--- src/rtl/writeback_unit.sv ---
// writeback_unit: in-order writeback queue arbitrating a memory port and an ALU
// port onto a shared scalar/vector register-file write port. Tracks per-register
// pending-write masks and queue occupancy.
// Optional feature: define WB_BYPASS_EN to let a result accepted into an empty,
// unstalled queue write the register file in its acceptance cycle.

// Per-lane select between the queue head and the bypassed incoming lane.
module wb_lane_sel #(
    parameter int W = 8
) (
    input  logic         sel_i,
    input  logic [W-1:0] a_i,
    input  logic [W-1:0] b_i,
    output logic [W-1:0] y_o
);
    assign y_o = sel_i ? b_i : a_i;
endmodule

module writeback_unit #(
    parameter int SCALAR_DATA_WIDTH = 48,
    parameter int VECTOR_DATA_WIDTH = 8,
    parameter int VECTOR_SIZE       = 6,
    parameter int ADDRESS_WIDTH     = 4,
    parameter int FIFO_DEPTH        = 4
) (
    input  logic                                            clock,
    input  logic                                            reset,
    input  logic                                            memValid,
    output logic                                            memReady,
    input  logic                                            memIsVector,
    input  logic [ADDRESS_WIDTH-1:0]                        memAddress,
    input  logic [SCALAR_DATA_WIDTH-1:0]                    memScalarData,
    input  logic [VECTOR_SIZE-1:0][VECTOR_DATA_WIDTH-1:0]   memVectorData,
    input  logic                                            aluValid,
    output logic                                            aluReady,
    input  logic                                            aluIsVector,
    input  logic [ADDRESS_WIDTH-1:0]                        aluAddress,
    input  logic [SCALAR_DATA_WIDTH-1:0]                    aluScalarData,
    input  logic [VECTOR_SIZE-1:0][VECTOR_DATA_WIDTH-1:0]   aluVectorData,
    input  logic                                            writeStall,
    output logic                                            writeEnableScalar,
    output logic                                            writeEnableVector,
    output logic [ADDRESS_WIDTH-1:0]                        writeAddress,
    output logic [SCALAR_DATA_WIDTH-1:0]                    writeScalarData,
    output logic [VECTOR_SIZE-1:0][VECTOR_DATA_WIDTH-1:0]   writeVectorData,
    output logic [15:0]                                     pendingScalar,
    output logic [15:0]                                     pendingVector,
    output logic [$clog2(FIFO_DEPTH):0]                     count
);

    localparam int PTR_W = (FIFO_DEPTH > 1) ? $clog2(FIFO_DEPTH) : 1;
    localparam int CNT_W = $clog2(FIFO_DEPTH) + 1;

    typedef struct packed {
        logic                                          is_vec;
        logic [ADDRESS_WIDTH-1:0]                      addr;
        logic [SCALAR_DATA_WIDTH-1:0]                  sdata;
        logic [VECTOR_SIZE-1:0][VECTOR_DATA_WIDTH-1:0] vdata;
    } wb_entry_t;

    wb_entry_t              fifo_q [FIFO_DEPTH];
    logic [FIFO_DEPTH-1:0]  valid_q, valid_d;
    logic [PTR_W-1:0]       wptr_q, wptr_d;
    logic [PTR_W-1:0]       rptr_q, rptr_d;
    logic [CNT_W-1:0]       count_q, count_d;

    wb_entry_t head;
    wb_entry_t in_ent;
    logic      full_s, empty_s;
    logic      acc_mem, acc_alu, acc_any;
    logic      pop_s, push_s, byp_s;

    assign full_s  = (count_q == CNT_W'(FIFO_DEPTH));
    assign empty_s = (count_q == '0);

    // Memory port wins; the ALU is only offered a slot when memory is idle.
    assign memReady = !full_s;
    assign aluReady = !full_s && !memValid;
    assign acc_mem  = memValid && !full_s;
    assign acc_alu  = aluValid && !full_s && !memValid;
    assign acc_any  = acc_mem || acc_alu;

    // Incoming entry from whichever port is accepted this cycle.
    always_comb begin
        in_ent = '0;
        if (acc_mem) begin
            in_ent.is_vec = memIsVector;
            in_ent.addr   = memAddress;
            in_ent.sdata  = memScalarData;
            in_ent.vdata  = memVectorData;
        end else begin
            in_ent.is_vec = aluIsVector;
            in_ent.addr   = aluAddress;
            in_ent.sdata  = aluScalarData;
            in_ent.vdata  = aluVectorData;
        end
    end

`ifdef WB_BYPASS_EN
    // Bypass stays off until one edge after reset release so a freshly reset
    // unit never strobes the register file in its first live cycle.
    logic live_q;

    // Arm the bypass path one clock after reset deasserts.
    always_ff @(posedge clock or negedge reset) begin
        if (!reset) live_q <= 1'b0;
        else        live_q <= 1'b1;
    end

    assign byp_s = acc_any && empty_s && !writeStall && live_q;
`else
    assign byp_s = 1'b0;
`endif

    assign pop_s  = !empty_s && !writeStall;
    assign push_s = acc_any && !byp_s;
    assign head   = fifo_q[rptr_q];

    // Next-state for pointers, occupancy and per-entry valid flags.
    always_comb begin
        wptr_d  = wptr_q;
        rptr_d  = rptr_q;
        valid_d = valid_q;
        count_d = count_q + CNT_W'(push_s) - CNT_W'(pop_s);
        if (pop_s) begin
            valid_d[rptr_q] = 1'b0;
            rptr_d          = rptr_q + PTR_W'(1);
        end
        if (push_s) begin
            valid_d[wptr_q] = 1'b1;
            wptr_d          = wptr_q + PTR_W'(1);
        end
    end

    // Queue control state; reset empties the queue and drops all entries.
    always_ff @(posedge clock or negedge reset) begin
        if (!reset) begin
            valid_q <= '0;
            wptr_q  <= '0;
            rptr_q  <= '0;
            count_q <= '0;
        end else begin
            valid_q <= valid_d;
            wptr_q  <= wptr_d;
            rptr_q  <= rptr_d;
            count_q <= count_d;
        end
    end

    // Payload storage; contents are qualified by valid_q so no reset needed.
    always_ff @(posedge clock) begin
        if (push_s) fifo_q[wptr_q] <= in_ent;
    end

    // Pending masks: OR of every live entry, head included while it writes.
    always_comb begin
        pendingScalar = '0;
        pendingVector = '0;
        for (int i = 0; i < FIFO_DEPTH; i++) begin
            for (int a = 0; a < 16; a++) begin
                if (valid_q[i] && (int'(fifo_q[i].addr) == a)) begin
                    if (fifo_q[i].is_vec) pendingVector[a] = 1'b1;
                    else                  pendingScalar[a] = 1'b1;
                end
            end
        end
    end

    // Register-file write port: head on a pop, incoming entry on a bypass.
    always_comb begin
        writeEnableScalar = (pop_s && !head.is_vec) || (byp_s && !in_ent.is_vec);
        writeEnableVector = (pop_s &&  head.is_vec) || (byp_s &&  in_ent.is_vec);
        writeAddress      = byp_s ? in_ent.addr  : head.addr;
        writeScalarData   = byp_s ? in_ent.sdata : head.sdata;
    end

    for (genvar l = 0; l < VECTOR_SIZE; l++) begin : g_lane
        wb_lane_sel #(.W(VECTOR_DATA_WIDTH)) u_sel (
            .sel_i (byp_s),
            .a_i   (head.vdata[l]),
            .b_i   (in_ent.vdata[l]),
            .y_o   (writeVectorData[l])
        );
    end

    assign count = count_q;

endmodule

--- config.mk ---
export PLATFORM = ihp-sg13g2
export DESIGN_NAME = writeback_unit
export DESIGN_NICKNAME = d
export VERILOG_FILES = /design/src/rtl/writeback_unit.sv
export SDC_FILE = /design/constraint.sdc
export NUM_CORES = 1
export LEC_CHECK = 0
export BUFFER_PORTS_ARGS = -buffer_cell sg13g2_buf_4
export CORE_ASPECT_RATIO = 1.2
export CORE_MARGIN = 17
export CORE_UTILIZATION = 58
export DETAILED_ROUTE_END_ITERATION = 7
export GPL_TIMING_DRIVEN = 0
export PLACE_DENSITY = 0.86
export SYNTH_ARGS = -nofsm -noshare
export SYNTH_HDL_FRONTEND = slang
export SYNTH_SLANG_ARGS = --single-unit
--- constraint.sdc ---
create_clock -name clock -period 1.5 [get_ports clock]
set_clock_uncertainty 0.2 [all_clocks]
set_input_delay 0.225 -clock clock [delete_from_list [all_inputs] [get_ports clock]]
set_output_delay 0.225 -clock clock [all_outputs]
set_load 0.01 [all_outputs]
==> summary.md <==
| Metric | Value |
|---|---|
| Max-slew violations | `0` |
| Fmax | `0.583 GHz` |
| Failing checks | `negative setup slack` |
| Min-Delay Path Class | `input port to register` |
| Final setup violating endpoints | `534` |
| # port buffers | `343` |
| Grt ovf | `0` |
| Netlist cell types | `30` |
| Ant. Diodes | `0` |
| Starting Density | `0.593` |
| Placed instance area | `50,400 sq um` |
| Commonest non-fill, non-tap cell in the layout | `buf_4` |
| Share of layout cells above drive strength 1 | `0.422` |
| Switch share | `0.304` |
| Peak VDD IR | `21,700 uV` |
| Die Width | `278 microns` |
| DP Wirelength | `76,700 microns` |
| Die area | `90,900 sq um` |
| CTS Buffer Depth | `3` |
| Worst Max-Slew Pin Slew | `0.304 ns` |
| Mux share of post-synthesis cell area | `0.0929` |
| Period minus WS final | `1.71 ns` |
| First-pass GRT wire length | `162,000 microns` |
| Leading area contributor after synthesis | `dfrbpq_1` |
| Clk slew on worst S/H paths | `0.03 ns` |
| Commonest non-fill, non-tap cells in the layout | `498 x buf_4, 405 x nor2_1, 404 x tiehi` |
| Crit path max fanout | `8` |
| Vias | `20,300` |
| Cell Pwr Density | `1090 nW/um^2` |
| Post-Syn Area | `41,400 sq um` |
| Clock share of power | `0.152` |
| Critical Path AT | `1.29 ns` |
| Latest clock arrival within the worst-skew pair | `0.29 ns` |
| Gate Count Post-Synth | `2,043` |
| Cell row count | `76` |
| Final hold vios | `0` |
| CP Data Required Time | `1.07 ns` |
| Crit. End Element | `output pin` |
| GRT Max-Usage Layer | `Metal2` |
| Ys Warns | `1` |
| DRC viols | `0` |
| Design area | `58,200 sq um` |
| Grt Metal4 use | `0.0201` |
| Post-synthesis sequential area ratio | `0.491` |
| Die Y | `327 microns` |
| Pre-CTS setup slack | `-1.19 ns` |
| # Max-Cap Violations | `0` |
| Switching power | `19.3 mW` |
| Comb pwr share | `0.457` |
| Setup ws final | `-0.214 ns` |
| Final nets | `3,276` |
| Vias per inst | `6.59` |
| Flop pwr share | `0.391` |
| Largest family of logic cells by synthesized area | `compound AO/OA/AOI/OAI gates` |
| Final GP Congestion | `0.552` |
| Core area | `69,900 sq um` |
| Layout area overhead | `40.4%` |
| Clk sinks | `415` |
| R2r setup slk | `-0.16 ns` |
| Clk Tree Root Cell | `buf_16` |
| Syn avg cell area | `20.3 sq um` |
| Leak | `1450 nW` |
| Largest net degree at the start of global routing | `11` |
| First DRT Iteration DRCs | `1,804` |
| Slew margin rel. | `0.879` |
| Fraction of synthesized cell area in xor and xnor cells | `0.00210` |
| GRT Metal3 Usage | `0.214` |
| CTS tree | `done` |
| RSZ-0062 raised after global routing | `true` |
| Hold WS | `0.0655 ns` |
| Status | `finished, violations left` |
| CTS buffer count | `61` |
| Max-fanout violation count | `0` |
| Metal2 usage | `0.408` |
| Tapcells | `0` |
| CTS H-tree depth | `3` |
| IO Count | `346` |
| Post-route ant nets | `0` |
| Vias in the first global route | `19,900` |
| Compound-gate portion of the synthesized area | `0.184` |
| Top cells by area, synth | `dfrbpq_1 49%, a21oi_2 13%, mux4_1 9.3%, nor2_1 7.6%, buf_4 5.7%` |
| Pre-Repair DR Iteration Count | `5` |
| Total GRT Usage | `0.155` |
| Final Routed Wirelength | `118,000 microns` |
| Final period utilization | `1.14` |
| Simple-gate share of the synthesized area | `0.117` |
| Setup crit start kind | `register` |
| WS Path Type | `register to output pin` |
| Antenna violations before repair | `1` |
| Routed len/inst | `38.3 microns` |
| Int Pwr | `44.3 mW` |
| Synth top area share | `0.491` |
| Register bit total from synthesis | `415` |
cell families after synthesis:
| family | Yosys count |
|---|---|
| other | 1 |
| flip-flops | 415 |
| buffers and inverters | 302 |
| XOR/XNOR | 6 |
| AO/OA/AOI/OAI | 589 |
| multiplexers | 101 |
| AND/OR/NAND/NOR | 629 |
cell usage after synthesis:
| cell | count |
|---|---|
| nand2b_1 | 14 |
| buf_2 | 36 |
| a21oi_2 | 360 |
| xor2_1 | 2 |
| or2_2 | 1 |
| a21o_1 | 4 |
| a221oi_1 | 5 |
| nor3_1 | 10 |
| nand3_1 | 1 |
| tiehi | 1 |
| nor2b_1 | 10 |
| inv_1 | 3 |
| nand2_1 | 44 |
| buf_4 | 162 |
| and4_1 | 1 |
| nand3b_1 | 3 |
| buf_16 | 25 |
| nand2_2 | 1 |
| or2_1 | 2 |
| a22oi_1 | 166 |
| and2_1 | 107 |
| dfrbpq_1 | 415 |
| buf_8 | 17 |
| a21oi_1 | 51 |
| buf_1 | 59 |
| nor2_2 | 1 |
| mux4_1 | 101 |
| nor2_1 | 434 |
| xnor2_1 | 4 |
| o21ai_1 | 3 |
critical path, cell delays in order (launching register included):
cell	delay, ns
dfrbpq_2	0.20
buf_16	0.09
buf_1	0.09
buf_8	0.08
buf_8	0.08
buf_16	0.09
mux4_1	0.27
buf_8	0.10
metrics by stage:
stage / TNS, ns / utilization / power [mW] / instances
final: -44.63 / 0.832 / 63.7 / 3072
after global routing: -77.93 / 0.832 / 65.8 / 3072
after CTS: -37.83 / 0.815 / 60.9 / 3050
after detailed placement: -432.06 / 0.721 / 47.6 / 2936
after global placement: -11.01 / 0.706 / 45.8 / 2789
after floorplan: 0 / - / 38.1 / 2446
metal layers:
layer | wire (microns) | share of wire | up-vias
Metal3 | 44700 | 0.38 | 1282
Metal5 | 202 | 0.0017 | -
Metal2 | 61100 | 0.52 | 9747
Metal1 | - | - | 9199
Metal4 | 11600 | 0.099 | 25
registers in the layout, indices dropped and copies added, names as in the netlist:
signal and cells:
valid_q 4, count 3, fifo_q 404, wptr_q 2, rptr_q 2
power groups by stage:
stage               Sequential [mW]  Clock (mW)  Combinational (mW)
finish                         24.9        9.70                29.1
global route                   25.2        10.0                30.7
CTS                            24.5        9.54                26.9
detailed placement             24.3           0                23.3
global placement               24.0           0                21.8
floorplan                      23.7           0                14.4
cell type report:
| type | instances | area, sq um |
|---|---|---|
| Sequential cell | 415 | 20400 |
| Multi-Input combinational cell | 1325 | 16700 |
| Fill cell | 2083 | 11700 |
| Timing Repair Buffer | 597 | 10200 |
| Buffer | 262 | 4970 |
| Clock buffer | 65 | 2950 |
| Tie cell | 404 | 2930 |
| Inverter | 3 | 16.3 |
| Clock inverter | 1 | 5.44 |
what timing repair did:
| item | in CTS | in global routing |
|---|---|---|
| gates resized for setup | 521 | 126 |
| pin swaps | 220 | 143 |
| hold buffers | 2 | 0 |
| endpoints found under the hold margin | 4 | 0 |
| setup buffers | 77 | 32 |
| endpoints found under the setup margin | 545 | 536 |
worst paths after layout:
kind                          startpoint                  end  cells past startpoint
max reg2reg                    wptr_q[0]         fifo_q[2][5]                      9
max                            rptr_q[1]  writeVectorData[29]                      7
max in group asynchronous          reset             count[2]                      3
min reg2reg                fifo_q[2][35]        fifo_q[2][35]                      2
min in group asynchronous          reset           valid_q[2]                      2
min                             aluValid             count[0]                      3
Note: power is estimated with default switching activity, not from simulation.
